`config.mk`:
```
export PLATFORM = asap7
export DESIGN_NAME = lp805x_sfr_init
export DESIGN_NICKNAME = d
export VERILOG_FILES = /design/src/rtl/lp805x_sfr_init.sv
export SDC_FILE = /design/constraint.sdc
export NUM_CORES = 1
export LEC_CHECK = 0
export ABC_CLOCK_PERIOD_IN_PS = 325
export BUFFER_PORTS_ARGS = -buffer_cell BUFx2_ASAP7_75t_R
export CORE_ASPECT_RATIO = 0.8
export CORE_MARGIN = 1
export CORE_UTILIZATION = 40
export CORNER = BC
export DETAILED_ROUTE_END_ITERATION = 16
export SYNTH_ARGS = -nofsm -noshare
export SYNTH_HDL_FRONTEND = slang
export SYNTH_SLANG_ARGS = --single-unit
```
`constraint.sdc`:
```
# times in ps, capacitances in fF
create_clock -name i_clk -period 325 [get_ports i_clk]
set_input_delay 16.25 -clock i_clk [delete_from_list [all_inputs] [get_ports i_clk]]
set_output_delay 16.25 -clock i_clk [all_outputs]
set_load 1 [all_outputs]
```
`src/rtl/lp805x_sfr_init.sv`:
```
// lp805x_sfr_init: queued SFR bus initiator acting as a second SFR master
module lp805x_sfr_init #(
    parameter int FIFO_DEPTH = 4
) (
    input  logic       i_clk,
    input  logic       i_rsti_n,
    input  logic       i_cmd_valid,
    output logic       o_cmd_ready,
    input  logic       i_cmd_rd,
    input  logic [7:0] i_cmd_addr,
    input  logic [7:0] i_cmd_data,
    output logic       o_bus_req,
    input  logic       i_bus_gnt,
    output logic [7:0] o_wr_addr,
    output logic [7:0] o_rd_addr,
    output logic [7:0] o_data_out,
    output logic       o_wr,
    output logic       o_rd,
    output logic       o_wr_bit,
    output logic       o_rd_bit,
    input  logic [7:0] i_data_in,
    output logic       o_rsp_valid,
    output logic [7:0] o_rsp_addr,
    output logic [7:0] o_rsp_data,
    output logic       o_busy
);
    localparam int AW = $clog2(FIFO_DEPTH);
    typedef enum logic [2:0] {S_IDLE, S_REQ, S_WRITE, S_READ, S_CAPTURE} state_t;
    state_t        r_state;
    logic [16:0]   r_mem [FIFO_DEPTH];
    logic [AW-1:0] r_wptr, r_rptr;
    logic [AW:0]   r_count;
    logic          r_bus_req, r_wr, r_rd, r_rsp_valid;
    logic [7:0]    r_wr_addr, r_rd_addr, r_data_out, r_rsp_addr, r_rsp_data;
    logic [16:0]   w_head;
    logic          w_full, w_push, w_pop;
    assign w_head      = r_mem[r_rptr];
    assign w_full      = r_count == (AW+1)'(FIFO_DEPTH);
    assign w_push      = i_cmd_valid & ~w_full & i_rsti_n;
    assign w_pop       = (r_state == S_WRITE) | (r_state == S_CAPTURE);
    assign o_cmd_ready = ~w_full;
    assign o_busy      = (r_count != '0) | (r_state != S_IDLE);
    assign o_wr_bit    = 1'b0;
    assign o_rd_bit    = 1'b0;
    assign o_bus_req   = r_bus_req;
    assign o_wr        = r_wr;
    assign o_rd        = r_rd;
    assign o_wr_addr   = r_wr_addr;
    assign o_rd_addr   = r_rd_addr;
    assign o_data_out  = r_data_out;
    assign o_rsp_valid = r_rsp_valid;
    assign o_rsp_addr  = r_rsp_addr;
    assign o_rsp_data  = r_rsp_data;
    // Command storage {rd, addr, data}; flushing is done by clearing the pointers
    always_ff @(posedge i_clk)
        if (w_push) r_mem[r_wptr] <= {i_cmd_rd, i_cmd_addr, i_cmd_data};
    // FIFO pointers and occupancy; simultaneous push and pop keep the count
    always_ff @(posedge i_clk) begin
        if (!i_rsti_n) begin
            r_wptr  <= '0;
            r_rptr  <= '0;
            r_count <= '0;
        end else begin
            if (w_push) r_wptr <= r_wptr + AW'(1);
            if (w_pop) r_rptr <= r_rptr + AW'(1);
            if (w_push != w_pop) r_count <= w_push ? r_count + (AW+1)'(1) : r_count - (AW+1)'(1);
        end
    end
    // Bus FSM; every bus output is registered and loaded on the transition into its state
    always_ff @(posedge i_clk) begin
        if (!i_rsti_n) begin
            r_state     <= S_IDLE;
            r_bus_req   <= 1'b0;
            r_wr        <= 1'b0;
            r_rd        <= 1'b0;
            r_rsp_valid <= 1'b0;
            r_wr_addr   <= 8'h00;
            r_rd_addr   <= 8'h00;
            r_data_out  <= 8'h00;
            r_rsp_addr  <= 8'h00;
            r_rsp_data  <= 8'h00;
        end else begin
            r_rsp_valid <= 1'b0;
            case (r_state)
                S_IDLE: if (r_count != '0) begin
                    r_state   <= S_REQ;
                    r_bus_req <= 1'b1;
                end
                S_REQ: if (i_bus_gnt) begin
                    r_state    <= w_head[16] ? S_READ : S_WRITE;
                    r_wr       <= ~w_head[16];
                    r_rd       <= w_head[16];
                    r_wr_addr  <= w_head[16] ? 8'h00 : w_head[15:8];
                    r_data_out <= w_head[16] ? 8'h00 : w_head[7:0];
                    r_rd_addr  <= w_head[16] ? w_head[15:8] : 8'h00;
                end
                S_WRITE: begin
                    r_state    <= S_IDLE;
                    r_bus_req  <= 1'b0;
                    r_wr       <= 1'b0;
                    r_wr_addr  <= 8'h00;
                    r_data_out <= 8'h00;
                end
                S_READ: begin
                    r_state   <= S_CAPTURE;
                    r_rd      <= 1'b0;
                    r_rd_addr <= 8'h00;
                end
                S_CAPTURE: begin
                    r_state     <= S_IDLE;
                    r_bus_req   <= 1'b0;
                    r_rsp_valid <= 1'b1;
                    r_rsp_addr  <= w_head[15:8];
                    r_rsp_data  <= i_data_in;
                end
                default: r_state <= S_IDLE;
            endcase
        end
    end
endmodule
```
`asap7_excerpts/config.mk`:
```
# Some lines of asap7/config.mk
# The design's config.mk overrides what is set with ?=.
export DONT_USE_CELLS          = *x1p*_ASAP7* *xp*_ASAP7*
export DONT_USE_CELLS          += SDF* ICG*
export PLACE_DENSITY ?= 0.60
export MIN_ROUTING_LAYER       ?= M2
export MIN_CLK_ROUTING_LAYER   ?= M4
export MAX_ROUTING_LAYER       ?= M7
```
`asap7_excerpts/tech.lef`:
```
# Some lines of asap7/lef/asap7_tech_1x_201209.lef
LAYER M1
  TYPE ROUTING ;
  DIRECTION VERTICAL ;
  PITCH 0.036 ;
  WIDTH 0.018 ;
END M1
LAYER M2
  TYPE ROUTING ;
  DIRECTION HORIZONTAL ;
  WIDTH 0.018 ;
  PITCH 0.045 0.036 ;
END M2
LAYER M3
  TYPE ROUTING ;
  DIRECTION VERTICAL ;
  PITCH 0.036 ;
  WIDTH 0.018 ;
END M3
LAYER M4
  TYPE ROUTING ;
  DIRECTION HORIZONTAL ;
  PITCH 0.048 ;
  WIDTH 0.024 ;
END M4
LAYER M5
  TYPE ROUTING ;
  DIRECTION VERTICAL ;
  PITCH 0.048 ;
  WIDTH 0.024 ;
END M5
LAYER M6
  TYPE ROUTING ;
  DIRECTION HORIZONTAL ;
  PITCH 0.064 ;
  WIDTH 0.032 ;
END M6
LAYER M7
  TYPE ROUTING ;
  DIRECTION VERTICAL ;
  PITCH 0.064 ;
  WIDTH 0.032 ;
  TYPE ROUTING ;
  DIRECTION VERTICAL ;
END M7
# Some lines of asap7/lef/asap7sc7p5t_28_R_1x_220121a.lef
SITE asap7sc7p5t
  CLASS CORE ;
  SIZE 0.054 BY 0.270 ;
END asap7sc7p5t
```
`asap7_excerpts/setRC.tcl`:
```
# Some lines of asap7/setRC.tcl
# Resistance in kohm and capacitance in fF, per um of wire. Final timing uses extracted values instead.
set_layer_rc -layer M2 -resistance 4.62311E-02 -capacitance 1.84542E-01
set_layer_rc -layer M3 -resistance 3.63251E-02 -capacitance 1.53955E-01
set_layer_rc -layer M4 -resistance 2.03083E-02 -capacitance 1.89434E-01
set_layer_rc -layer M5 -resistance 1.93005E-02 -capacitance 1.71593E-01
set_layer_rc -layer M6 -resistance 1.18619E-02 -capacitance 1.76146E-01
set_layer_rc -layer M7 -resistance 1.25311E-02 -capacitance 1.47030E-01
set_wire_rc -signal -resistance 3.23151E-02 -capacitance 1.73323E-01
set_wire_rc -clock -resistance 5.13971E-02 -capacitance 1.44549E-01
```
`asap7_excerpts/cells.lib`:
```
/* Parts of the Liberty data used for synthesis and timing (excerpt, values as in the source). It
   holds, for a selection of cell families, the type with the most total area after synthesis of run
   1. Some cells of the worst setup path after layout of run 1 are included. Some of that path's
   arcs have their delay table, with only the index points near the path's slews and loads. Of an
   arc's conditions, only those that set its delay on the path are kept. Units and nominal
   conditions, the same in each file, are given once. Other cells, attributes and tables are
   omitted. */
/* asap7/lib/NLDM/asap7sc7p5t_INVBUF_RVT_FF_nldm_220122.lib.gz */
library (asap7sc7p5t_INVBUF_RVT_FF_nldm_211120) {
  delay_model : table_lookup;
  capacitive_load_unit (1,ff);
  leakage_power_unit : "1pW";
  time_unit : "1ps";
  voltage_unit : "1V";
  nom_temperature : 0;
  nom_voltage : 0.77;
  operating_conditions (PVT_0P77V_0C) {
    process : 1;
    temperature : 0;
    voltage : 0.77;
  }
  lu_table_template (delay_template_7x7_x1) {
    variable_1 : input_net_transition;
    variable_2 : total_output_net_capacitance;
  }
  cell (BUFx3_ASAP7_75t_R) {
    area : 0.08748;
    pin (Y) {
      direction : output;
      function : "A";
      max_capacitance : 92.16;
      timing () {
        related_pin : "A";
        timing_sense : positive_unate;
        timing_type : combinational;
        cell_rise (delay_template_7x7_x1) {
          index_1 ("5, 10, 20, 40");
          index_2 ("11.52, 23.04, 46.08");
          values ( \
            "21.4832, 31.7658, 52.1587", \
            "22.9715, 33.2555, 53.6453", \
            "25.6585, 35.9459, 56.3511", \
            "29.4169, 39.6587, 60.0748" \
          );
        }
      }
    }
    pin (A) {
      direction : input;
      capacitance : 0.693513;
    }
  }
  cell (INVx1_ASAP7_75t_R) {
    area : 0.04374;
    pin (Y) {
      direction : output;
      function : "!A";
      max_capacitance : 46.08;
      timing () {
        related_pin : "A";
        timing_sense : negative_unate;
        timing_type : combinational;
        cell_fall (delay_template_7x7_x1) {
          index_1 ("20, 40");
          index_2 ("11.52, 23.04, 46.08");
          values ( \
            "34.4354, 61.0358, 114.182", \
            "40.9069, 67.4718, 120.526" \
          );
        }
      }
    }
    pin (A) {
      direction : input;
      capacitance : 0.683716;
    }
  }
}
/* asap7/lib/NLDM/asap7sc7p5t_OA_RVT_FF_nldm_211120.lib.gz */
library (asap7sc7p5t_OA_RVT_FF_nldm_211120) {
  lu_table_template (delay_template_7x7_x1) {
    variable_1 : input_net_transition;
    variable_2 : total_output_net_capacitance;
  }
  cell (OA211x2_ASAP7_75t_R) {
    area : 0.11664;
    leakage_power () {
      value : 109.87;
    }
    pin (Y) {
      direction : output;
      function : "(A1 * B * C) + (A2 * B * C)";
      max_capacitance : 92.16;
      timing () {
        related_pin : "C";
        timing_sense : positive_unate;
        timing_type : combinational;
        when : "(A1 * A2 * B)";
        cell_fall (delay_template_7x7_x1) {
          index_1 ("20, 40, 80, 160");
          index_2 ("1.44, 2.88");
          values ( \
            "31.9513, 34.8739", \
            "39.046, 41.9706", \
            "51.105, 54.2167", \
            "68.6112, 72.0345" \
          );
        }
      }
    }
    pin (A1) {
      direction : input;
      capacitance : 0.541166;
    }
    pin (A2) {
      direction : input;
      capacitance : 0.570419;
    }
    pin (B) {
      direction : input;
      capacitance : 0.437017;
    }
    pin (C) {
      direction : input;
      capacitance : 0.447261;
    }
  }
}
/* asap7/lib/NLDM/asap7sc7p5t_SIMPLE_RVT_FF_nldm_211120.lib.gz */
library (asap7sc7p5t_SIMPLE_RVT_FF_nldm_250407) {
  lu_table_template (delay_template_7x7) {
    variable_1 : input_net_transition;
    variable_2 : total_output_net_capacitance;
  }
  cell (NAND2x1_ASAP7_75t_R) {
    area : 0.08748;
    cell_leakage_power : 73.0228;
    leakage_power () {
      value : 73.0228;
    }
    pin (Y) {
      direction : output;
      function : "(!A) + (!B)";
      max_capacitance : 46.08;
    }
    pin (A) {
      direction : input;
      capacitance : 1.07898;
    }
    pin (B) {
      direction : input;
      capacitance : 1.08055;
    }
  }
  cell (NAND2x2_ASAP7_75t_R) {
    area : 0.1458;
    pin (Y) {
      direction : output;
      function : "(!A) + (!B)";
      max_capacitance : 92.16;
      timing () {
        related_pin : "A";
        timing_sense : negative_unate;
        timing_type : combinational;
        cell_fall (delay_template_7x7) {
          index_1 ("20, 40, 80");
          index_2 ("11.52, 23.04, 46.08");
          values ( \
            "19.0294, 30.757, 54.0853", \
            "22.4071, 34.7201, 58.1157", \
            "27.1977, 41.3642, 66.0782" \
          );
        }
      }
    }
    pin (A) {
      direction : input;
      capacitance : 2.09909;
    }
    pin (B) {
      direction : input;
      capacitance : 2.22176;
    }
  }
  cell (NOR2x1_ASAP7_75t_R) {
    area : 0.08748;
    cell_leakage_power : 45.8729;
    leakage_power () {
      value : 45.8729;
    }
    pin (Y) {
      direction : output;
      function : "(!A * !B)";
      max_capacitance : 46.08;
      timing () {
        related_pin : "A";
        timing_sense : negative_unate;
        timing_type : combinational;
        cell_rise (delay_template_7x7) {
          index_1 ("10, 20, 40");
          index_2 ("2.88, 5.76, 11.52");
          values ( \
            "13.8263, 21.2394, 35.9857", \
            "16.2116, 23.694, 38.4751", \
            "19.708, 28.227, 43.2802" \
          );
        }
      }
    }
    pin (A) {
      direction : input;
      capacitance : 1.08944;
    }
    pin (B) {
      direction : input;
      capacitance : 1.10419;
    }
  }
}
/* asap7/lib/NLDM/asap7sc7p5t_SEQ_RVT_FF_nldm_220123.lib */
library (asap7sc7p5t_SEQ_RVT_FF_nldm_220123) {
  lu_table_template (delay_template_7x7) {
    variable_1 : input_net_transition;
    variable_2 : total_output_net_capacitance;
  }
  cell (DFFHQNx1_ASAP7_75t_R) {
    area : 0.2916;
    leakage_power () {
      value : 150.698;
    }
    pin (QN) {
      direction : output;
      function : "IQN";
      max_capacitance : 46.08;
      timing () {
        related_pin : "CLK";
        timing_sense : non_unate;
        timing_type : rising_edge;
        cell_rise (delay_template_7x7) {
          index_1 ("5, 10, 20, 40");
          index_2 ("0.72, 1.44");
          values ( \
            "33.7549, 37.0862", \
            "35.3278, 38.6193", \
            "37.8917, 41.225", \
            "41.5975, 44.9369" \
          );
        }
      }
    }
    pin (CLK) {
      direction : input;
      capacitance : 0.52201;
    }
    pin (D) {
      direction : input;
      capacitance : 0.62135;
    }
    ff (IQN,IQNN) {
      clocked_on : "CLK";
      next_state : "!D";
    }
  }
}
```
-- Use of the excerpt's cells after synthesis of run 1
- cells by type (cell type ; number ; total area (sq um)):
    DFFHQNx1 ; 124 ; 36.158
    OA211x2 ; 38 ; 4.432
    NAND2x1 ; 48 ; 4.199
    NOR2x1 ; 45 ; 3.937
    INVx1 ; 75 ; 3.280
    BUFx3 ; 7 ; 0.612
    NAND2x2 ; 3 ; 0.437
    types not in the excerpt (21) ; 245 ; 25.034
    all cells ; 585 ; 78.090

-- Slew, load and delay along the final worst setup path of run 1
With extracted wires. A load is pins plus wire; the timer also models wire resistance, so a delay can differ from the table's value at that load.
- path kind: register to register
- launch clock arrival: 61.2 ps
- arcs (cell type ; timing arc ; edge in and out ; input wire delay (ps) ; slew at the input (ps) ; output load (fF) ; arc delay (ps)):
    DFFHQNx1 ; CLK to QN ; rise to rise ; 0.0 ; 10.5 ; 0.79 ; 35.7
    BUFx3 ; A to Y ; rise to rise ; 0.1 ; 12.8 ; 12.61 ; 23.2
    INVx1 ; A to Y ; rise to fall ; 4.0 ; 32.4 ; 12.40 ; 39.6
    OA211x2 ; C to Y ; fall to fall ; 2.3 ; 68.8 ; 1.85 ; 48.6
    NOR2x1 ; A to Y ; fall to rise ; 0.1 ; 13.6 ; 4.36 ; 18.3
    NAND2x2 ; A to Y ; rise to fall ; 0.7 ; 29.8 ; 23.17 ; 26.1
    OAI22x1 ; B2 to Y ; fall to rise ; 12.5 ; 74.3 ; 0.71 ; 22.1
- data arrival time: 294.6 ps
- required time: 371.9 ps
- slack: 77.3 ps

==> metrics.yaml, run 1 <==
synthesis:
  syn_avg_cell_area_sq_um: 0.133
  synthTopCellsByArea: "DFFHQNx1, OA211x2, NAND2x1"
  synth-seq-cells: 124
  syn-cell-area_sq_um: 78.1
  synth_compound_area_frac: 0.234
  ys.flop_type: "DFFHQNx1"
  synth_cell_types: 28
  synth_comb_area_leader: "compound AO/OA/AOI/OAI gates"
  yosysTopAreaCell: "DFFHQNx1"
  yosys.area_share.simple: 0.204
  async_flop_share: 0
  yosysTopAreaCellShare: 0.463
  synthTopCellsByCount: "DFFHQNx1, INVx1, NAND2x1"
  synth.most_common_cell: "DFFHQNx1"
  synth_adder_area_share: 0
  syn-instance-count: 585
  yosysWarnings: 1
  ys_seq_area_frac: 0.463
  synthXorXnorAreaFrac: 0.0103
sta:
  rsz0062_at_grt: "false"
  slew_headroom: 0.587
  fmax_mhz: 4040
  hold_viol: 0
  min_period_over_period: 0.762
  drv_slew: 0
  finalSetupTns_ps: 0
  holdWs_ps: 3.59
  min_period_ps: 248
  worst_slack_ps: 77.3
  setup_violations: 0
  worst_slew_pin_slew_ps: 132
  fin_worst_skew_ps: 3.78
cts:
  cts_root_buf: "BUFx4"
  h-tree-depth: 4
  cts_inserted_buffers: 17
  post-cts-setup-buffers: 0
  clock_path_buffers: 2
  cts_tree: "built"
  clk-insertion-delay-late_ps: 62
  numClockSinks: 124
  cts.clk_slew.worst_paths_ps: 11
hold_path:
  hold_depth: 4
  min_to: "o_rsp_data[7]"
  worstHoldStart: "i_data_in[7]"
  min_path_type: "in -> reg"
detailed_routing:
  detail_route.iter0.violations: 110
  ant_nets: 0
  finalWirelength_microns: 1460
  first_pass_iters: 4
  vias: 5361
  vias_per_cell: 6.44
  wl_per_cell_microns: 1.76
  route.detailed.drc: 0
worst_setup_path:
  critPathLaunchType: "flip-flop"
  critPathMaxFanout: 18
  critical_path_required_ps: 372
  r2r_slack_ps: 77
  crit_type: "reg -> reg"
  critPathArrivalTime_ps: 295
  r2r_end: "o_data_out[4]"
  r2r_cells: 6
  end_kind: "flip-flop"
final_layout:
  antenna_cells: 0
  design_area_sq_um: 94.5
  final_util: 0.500
  stdcell_count: 832
  area_delta_synth_final_pct: 21.0
  layout-drive-gt1-share: 0.464
  fin_nets: 758
power:
  leakagePower_nw: 61.1
  p_total_mw: 1.98
  ir_drop_mv: 6.51
  power_density_nw_per_um2: 20900
die:
  die_h_microns: 14.5
  dieArea_sq_um: 255
  pin_count: 77
  rows: 45
  start_util: 0.413
  coreArea_sq_um: 189
  die_x_microns: 17.6
placement:
  dp_slack_ps: 86.8
  place.port_buffers: 74
  place_congestion: 0.552
  dp_cells: 722
  dpl.hpwl_microns: 1010
  placed_cell_area_sq_um: 83.2
grt:
  grt_pass1_wl_microns: 2360
  gr-total-overflow: 0
  grt_max_degree: 35
  grt_pass1_vias: 5023
  gr-usage-all-layers: 0.0728
run_status:
  status: "complete, no violations"
flow_run:
  max_cap_viol_count: 0
worst max-delay path, stage by stage (launching register included):
cell,delay [ps]
DFFHQNx1,36
BUFx3,23
INVx1,40
OA211x2,49
NOR2x1,18
NAND2x2,26
OAI22x1,22
kinds of logic (layout without fill, tap and decap cells):
group	after synthesis	after routing
xor gates and xnor gates	5	5
AOI/OAI and AO/OA	168	168
DFF	124	124
and+or+nand+nor	177	177
other	1	2
buffers and inverters	110	266
per-layer routing:
layer	wire length, microns	vias up	global-route usage
M3	640	252	0.129
M2	650	2834	0.176
M5	49	0	0.0244
M1	-	2212	-
M4	122	63	0.0299
M6	0	0	0
M7	0	-	0
registers in the layout (all words and copies together), names as in the netlist, named ones only:
register,count
o_bus_req,1
o_data_out,8
o_rd,1
o_rd_addr,8
o_rsp_addr,8
o_rsp_data,8
o_rsp_valid,1
o_wr,1
o_wr_addr,8
r_count,3
r_mem,68
r_rptr,2
r_state,3
r_wptr,2
final cells by class:
| type | instances | area [sq um] |
|---|---|---|
| Timing Repair Buffer | 159 | 11.7 |
| Fill cell | 984 | 94.5 |
| Inverter | 75 | 3.28 |
| Sequential cell | 124 | 36.2 |
| Tie cell | 2 | 0.0875 |
| Multi-Input combinational cell | 350 | 35.0 |
| Tap cell | 90 | 2.62 |
| Clock buffer | 30 | 5.45 |
| Clock inverter | 2 | 0.146 |
repair_timing:
action | 4_1_cts | 5_1_grt
endpoints found under the hold margin | 84 | 4
resized for setup | 0 | 0
hold buffers | 76 | 2
worst max-delay path by stage:
stage	end	slack, ps	cells past startpoint
5_1_grt	o_data_out[5]	66	6
2_1_floorplan	o_rsp_addr[1]	142	5
4_1_cts	o_data_out[4]	81	6
6_report	o_data_out[4]	77	6
3_5_place_dp	o_data_out[0]	87	6
3_3_place_gp	o_data_out[4]	91	6
power by group:
group          internal [mW]  switching, mW  leakage (nW)
registers              0.755         0.0767          19.3
logic                  0.271          0.186          36.7
clock network          0.458          0.233          5.15
total                   1.48          0.495          61.1
cells in the final DEF (no fill, tap or decap):
master	n
BUFx2	157
DFFHQNx1	124
INVx1	75
NAND2x1	48
NOR2x1	45
AO21x1	40
OA211x2	38
OA21x2	36
AND2x2	30
OAI22x1	24
AO21x2	22
OR2x2	18
AND3x1	18
BUFx10	16
OR3x1	10
BUFx3	7
OAI21x1	4
BUFx12	4
NAND2x2	3
XNOR2x2	3
BUFx4f	3
XOR2x2	2
AOI21x1	2
AND4x1	2
AO32x1	2
TIELOx1	2
INVx3	2
OR4x1	1
NAND3x2	1
AND5x1	1
BUFx4	1
BUFx24	1
Power figures use the tool's default switching activity.
==> run 2: changes to the inputs <==
--- a/config.mk
+++ b/config.mk
@@ -5,7 +5,7 @@
 export SDC_FILE = /design/constraint.sdc
 export NUM_CORES = 1
 export LEC_CHECK = 0
-export ABC_CLOCK_PERIOD_IN_PS = 325
+export ABC_CLOCK_PERIOD_IN_PS = 210
 export BUFFER_PORTS_ARGS = -buffer_cell BUFx2_ASAP7_75t_R
 export CORE_ASPECT_RATIO = 0.8
 export CORE_MARGIN = 1
==> constraint.sdc (replaced) <==
# times in ps, capacitances in fF
create_clock -name i_clk -period 210 [get_ports i_clk]
set_input_delay 10.5 -clock i_clk [delete_from_list [all_inputs] [get_ports i_clk]]
set_output_delay 10.5 -clock i_clk [all_outputs]
set_load 1 [all_outputs]
==> run 2 against run 1 <==
  * Design area increased by 4.1%
  * Total power grew 61%
  * Global-route usage is 0.24 points higher
  * Largest power group unchanged
  * Register-to-register slack worse by 67 ps
  * Sequential power increased by 54%
  * Clock skew rose by 0.091 ps
  * Cell count grew 4.1%
  * Clock power rose by 68%
  * Sequential share of layout area down 1.5 points
==> metrics.yaml, run 2 (same netlist as run 1, synthesis figures left out) <==
grt:
  gr-usage-all-layers: 0.0752  # +0.00245
  grt_pass1_vias: 5238  # +4.3%
  top_usage_layer: "M2"
  grt_pass1_wl_microns: 2440  # +3.5%
  grt_max_degree: 35  # unchanged
  m3_usage: 0.134  # +0.00545
  grt_use_m4: 0.0261  # -0.00373
  gr-total-overflow: 0  # unchanged
  grtUsagem2: 0.181  # +0.00563
final_layout:
  antenna_cells: 0  # unchanged
  layout_commonest_cell: "BUFx2"
  area_delta_synth_final_pct: 25.9
  largest_reg_flops: 68  # unchanged
  final_cell_mix: "BUFx2, DFFHQNx1, INVx1"
  regMostFlops: "r_mem"
  layout-drive-gt1-share: 0.488  # +0.0248
  fin_nets: 792  # +4.5%
worst_setup_path:
  worstSetupPathDepth: 5  # -1
  slowest_stage: "DFFHQNx1"
  r2r_cells: 6  # unchanged
  cp_num_buf_inv: 3  # +1
  r2r_end: "o_data_out[3]"
  r2r_slack_ps: 10  # -67 ps
  critical_path_required_ps: 200  # -172 ps
  critPathLaunchType: "flip-flop"
  max_stage_delay_ps: 39  # -9 ps
  crit_type: "reg -> out"
  critical-path-top-delay-family: "simple AND/OR/NAND/NOR gates"
  end_kind: "primary output"
  critPathMaxFanout: 6  # -12
  crit_top_cell: "BUFx3"
  crit_chain: "BUFx3, AND3x1, INVx1, OR4x1, BUFx3"
  critPathArrivalTime_ps: 192  # -102 ps
power:
  power_density_nw_per_um2: 32300  # +54%
  leakagePower_nw: 66.1  # +8.1%
  ir_drop_mv: 8.57  # +32%
die:
  coreArea_sq_um: 189  # unchanged
  die_h_microns: 14.5  # unchanged
  dieArea_sq_um: 255  # unchanged
  pin_count: 77  # unchanged
  start_util: 0.413  # unchanged
  rows: 45  # unchanged
  die_x_microns: 17.6  # unchanged
detailed_routing:
  finalWirelength_microns: 1540  # +5.2%
  routed-wl-m4_microns: 109  # -11%
  wl_per_cell_microns: 1.78  # +1.1%
  vias_per_cell: 6.37  # -1.2%
  wl_m3_microns: 688  # +7.5%
  route.detailed.drc: 0  # unchanged
  wl_m2_microns: 681  # +4.8%
  first_pass_iters: 3  # -1
  ant_nets: 0  # unchanged
  detail_route.iter0.violations: 72  # -35%
  vias: 5515  # +2.9%
cts:
  cts_tree: "built"
  clock_path_buffers: 2  # unchanged
  cts.clk_slew.worst_paths_ps: 11  # about the same
  clk-insertion-delay-late_ps: 64  # +2 ps
  h-tree-depth: 4  # unchanged
  cts_inserted_buffers: 17  # unchanged
  numClockSinks: 124  # unchanged
  cts_root_buf: "BUFx4"
sta:
  worst_slew_pin_slew_ps: 98.0  # -34.1 ps
  fin_worst_skew_ps: 3.87  # +0.0910 ps
  min_period_ps: 203
  holdWs_ps: 1.07  # -2.52 ps
  hold_viol: 0  # unchanged
  slew_headroom: 0.694  # +0.107
  drv_slew: 0  # unchanged
  rsz0062_at_grt: "true"
  finalSetupTns_ps: 0  # unchanged
  setup_violations: 0  # unchanged
  min_period_over_period: 0.966
  fmax_mhz: 4930
hold_path:
  hold_depth: 5  # +1
  min_to: "r_mem[2][14]"
  min_path_type: "in -> reg"
  worstHoldStart: "i_cmd_addr[6]"
placement:
  place.port_buffers: 74  # unchanged
  dpl.hpwl_microns: 1030  # +2.4%
  place_congestion: 0.549  # -0.51%
run_status:
  status: "complete, no violations"
flow_run:
  max_cap_viol_count: 0  # unchanged
-- run 2: cell count changes in the layout (fill, tap and decap cells not counted), sizes merged --
cell  previous run  this run
BUF            189       221
INV             77        79
-- run 2: worst max-delay path by stage --
| stage | from | slack (ps) | end |
|---|---|---|---|
| 6_report | r_count[2] | 7 | o_busy |
| 5_1_grt | r_count[2] | -1 | o_busy |
| 3_3_place_gp | r_state[2] | 22 | r_count[1] |
| 4_1_cts | r_count[0] | 2 | o_busy |
| 3_5_place_dp | flip-flop | 19 | o_data_out[3] |
| 2_1_floorplan | r_state[0] | 27 | o_rsp_addr[1] |
-- run 2: stage by stage --
stage | cell area (sq um) | utilization | power (mW) | std cells | setup slack [ps]
detailed placement | 85.2 | 0.451 | 1.97 | 739 | 18.8
global placement | 85.2 | 0.451 | 1.96 | 739 | 22.1
finish | 98.3 | 0.520 | 3.18 | 866 | 7.07
global route | 98.3 | 0.520 | 3.26 | 866 | -1.10
floorplan | 78.1 | - | 1.88 | 586 | 26.7
CTS | 98.1 | 0.519 | 3.18 | 864 | 2.10
-- run 2: final cells by class --
| class | instances | area, sq um |
|---|---|---|
| multi-input combinational | 350 | 35.0 |
| tie | 2 | 0.0875 |
| inverter | 75 | 3.28 |
| timing repair buffer | 193 | 15.0 |
| clock buffer | 28 | 5.74 |
| fill | 959 | 90.6 |
| tap | 90 | 2.62 |
| clock inverter | 4 | 0.379 |
| sequential | 124 | 36.2 |
-- run 2: worst register-to-register path: cells and delay by family (launching register included) --
family / cells / stage delay (ps)
compound gates: 3 / 53
buf+inv: 2 / 69
flops: 1 / 49
simple gates: 1 / 16
-- run 2: report_power, final --
part	leakage [nW]	internal [mW]	switching (mW)
sequential	19.3	1.17	0.112
combinational	41.0	0.444	0.297
clock	5.77	0.778	0.382
-- run 2: repair_timing --
| item | CTS | global route |
|---|---|---|
| endpoints found under the hold margin | 95 | 0 |
| pin swaps | 0 | 2 |
| hold buffers | 91 | 0 |
| setup buffers | 2 | 2 |
| resized for setup | 0 | 2 |
| endpoints found under the setup margin | 1 | 5 |
-- run 2: routing by layer --
layer	share of wire	up-vias
M1	-	2281
M2	0.44	2924
M3	0.45	246
M4	0.071	64
M5	0.038	0
M6	0	0
M7	0	-
==> run 3: changes to the inputs <==
--- a/config.mk
+++ b/config.mk
@@ -12,6 +12,7 @@
 export CORE_UTILIZATION = 40
 export CORNER = BC
 export DETAILED_ROUTE_END_ITERATION = 16
+export SETUP_SLACK_MARGIN = 20.0
 export SYNTH_ARGS = -nofsm -noshare
 export SYNTH_HDL_FRONTEND = slang
 export SYNTH_SLANG_ARGS = --single-unit
==> run 3 against run 2 <==
  * Cell count rose by 1.5%
  * Routed wire length up 6.0%
  * Sequential cell count stayed put
  * Setup slack better by 2.6 ps
  * Via count grew 3.1%
  * Die area unchanged
  * Clock-buffer cell count is the same
  * Combinational power about the same
  * Critical path depth unchanged
  * Sequential power hardly changed
  * Global-route usage stayed put
  * Critical path type unchanged
==> metrics.yaml, run 3 (same netlist as run 1, synthesis figures left out) <==
hold_path:
  min_path_type: "in -> reg"
worst_setup_path:
  critPathLaunchType: "flip-flop"
  critPathArrivalTime_ps: 190  # -3 ps
  end_kind: "primary output"
  critPathMaxFanout: 2  # -4
  critical_path_required_ps: 200  # about the same
  crit_type: "reg -> out"
die:
  pin_count: 77  # unchanged
  die_h_microns: 14.5  # unchanged
  coreArea_sq_um: 189  # unchanged
  dieArea_sq_um: 255  # unchanged
  rows: 45  # unchanged
  start_util: 0.413  # unchanged
  die_x_microns: 17.6  # unchanged
placement:
  placed_cell_area_sq_um: 85.2  # unchanged
  dpl.hpwl_microns: 1030  # unchanged
  place.port_buffers: 74  # unchanged
  dp_cells: 739  # unchanged
  place_congestion: 0.549  # unchanged
power:
  switching_share: 0.251  # +0.00186
  power_frac_seq: 0.402  # about the same
  internal_power_mw: 2.39  # about the same
  combPwrFrac: 0.233  # about the same
  leakagePower_nw: 70.0  # +6.0%
  power_density_nw_per_um2: 31600  # -2.2%
  pwr-share-clk: 0.365  # about the same
  ir_drop_mv: 8.77  # +2.4%
  switching_power_mw: 0.798  # +0.93%
final_layout:
  final_util: 0.533  # +0.0127
  antenna_cells: 0  # unchanged
  regMostFlops: "r_mem"
  area_delta_synth_final_pct: 29.0
  fin_nets: 805  # +1.6%
  layout-drive-gt1-share: 0.504  # +0.0160
  stdcell_count: 879  # +1.5%
  final_cell_mix: "BUFx2, DFFHQNx1, INVx1"
  largest_reg_flops: 68  # unchanged
  layout_commonest_cell: "BUFx2"
  design_area_sq_um: 101  # +2.4%
cts:
  cts.clk_slew.worst_paths_ps: 12  # about the same
  numClockSinks: 124  # unchanged
  cts_root_buf: "BUFx4"
  h-tree-depth: 4  # unchanged
  clk-insertion-delay-late_ps: 64  # about the same
  clock_path_buffers: 2  # unchanged
  cts_tree: "built"
  cts_inserted_buffers: 17  # unchanged
sta:
  worst_slew_pin_slew_ps: 99.5  # +1.57 ps
  rsz0062_at_grt: "true"
  holdWs_ps: 0.957  # -0.118 ps
  slew_headroom: 0.689  # -0.00492
  fmax_mhz: 4990  # +1.3%
  drv_slew: 0  # unchanged
  finalSetupTns_ps: 0  # unchanged
  min_period_over_period: 0.954  # -0.0122
  setup_violations: 0  # unchanged
  min_period_ps: 200  # -2.55 ps
  hold_viol: 0  # unchanged
  fin_worst_skew_ps: 3.70  # -0.178 ps
grt:
  gr-total-overflow: 0  # unchanged
  gr-usage-all-layers: 0.0752  # unchanged
  grt_pass1_wl_microns: 2440  # -0.12%
  grt_pass1_vias: 5233  # -0.095%
  grt_max_degree: 35  # unchanged
detailed_routing:
  detail_route.iter0.violations: 85  # +18%
  route.detailed.drc: 0  # unchanged
  finalWirelength_microns: 1630  # +6.0%
  first_pass_iters: 3  # unchanged
  wl_per_cell_microns: 1.85  # +4.4%
  ant_nets: 0  # unchanged
  vias: 5687  # +3.1%
  vias_per_cell: 6.47  # +1.6%
run_status:
  status: "complete, no violations"
flow_run:
  max_cap_viol_count: 0  # unchanged
## run 3: worst max-delay path, stage by stage, from the launching register on
cell and delay [ps]:
DFFHQNx1 40, BUFx3 16, AND3x1 20, INVx1 9, OR4x1 29, BUFx3 15
## run 3: worst paths after layout
check | startpoint | end | slack (ps) | cells past startpoint
worst min-delay path | i_cmd_addr[1] | r_mem[0][9] | 1 | 5
worst min register to register | o_rd_addr[2] | o_rd_addr[2] | 36 | 1
worst max register to register | r_count[1] | r_mem[1][6] | 15 | 8
worst max-delay path | r_count[1] | o_busy | 10 | 5
## run 3: cell type report
| cell class | instances | area, sq um |
|---|---|---|
| Clock inverter | 4 | 0.379 |
| Sequential cell | 124 | 36.2 |
| Tap cell | 90 | 2.62 |
| Timing Repair Buffer | 206 | 17.0 |
| Fill cell | 946 | 88.2 |
| Multi-Input combinational cell | 350 | 35.4 |
| Tie cell | 2 | 0.0875 |
| Clock buffer | 28 | 5.74 |
| Inverter | 75 | 3.30 |
## run 3: metal layers
metal  up-vias  GRT usage  routed length, microns
M7           -          0                       0
M5           0     0.0287                      58
M3         264      0.135                     735
M2        3055      0.181                     709
M1        2307          -                       -
M4          61     0.0261                     127
M6           0          0                       0
## run 3: power groups by stage
stage / clock (mW) / sequential (mW) / combinational [mW]
2_1_floorplan: 0 / 1.30 / 0.581
3_3_place_gp: 0 / 1.31 / 0.653
3_5_place_dp: 0 / 1.31 / 0.658
4_1_cts: 1.17 / 1.28 / 0.717
5_1_grt: 1.20 / 1.29 / 0.775
6_report: 1.16 / 1.28 / 0.742
## run 3: per-stage QoR
stage | total power [mW] | setup slack [ps]
after detailed placement | 1.97 | 18.8
after global routing | 3.26 | 1.59
after floorplan | 1.88 | 26.7
final | 3.19 | 9.62
after global placement | 1.96 | 22.1
after CTS | 3.17 | 8.68
## run 3: what timing repair did
| action | in CTS | in global routing |
|---|---|---|
| resized for setup | 3 | 15 |
| cloned | 0 | 2 |
| setup buffers | 6 | 19 |
| hold buffers | 81 | 0 |
| pin swaps | 1 | 4 |
| endpoints found under the setup margin | 14 | 41 |
| endpoints found under the hold margin | 95 | 0 |
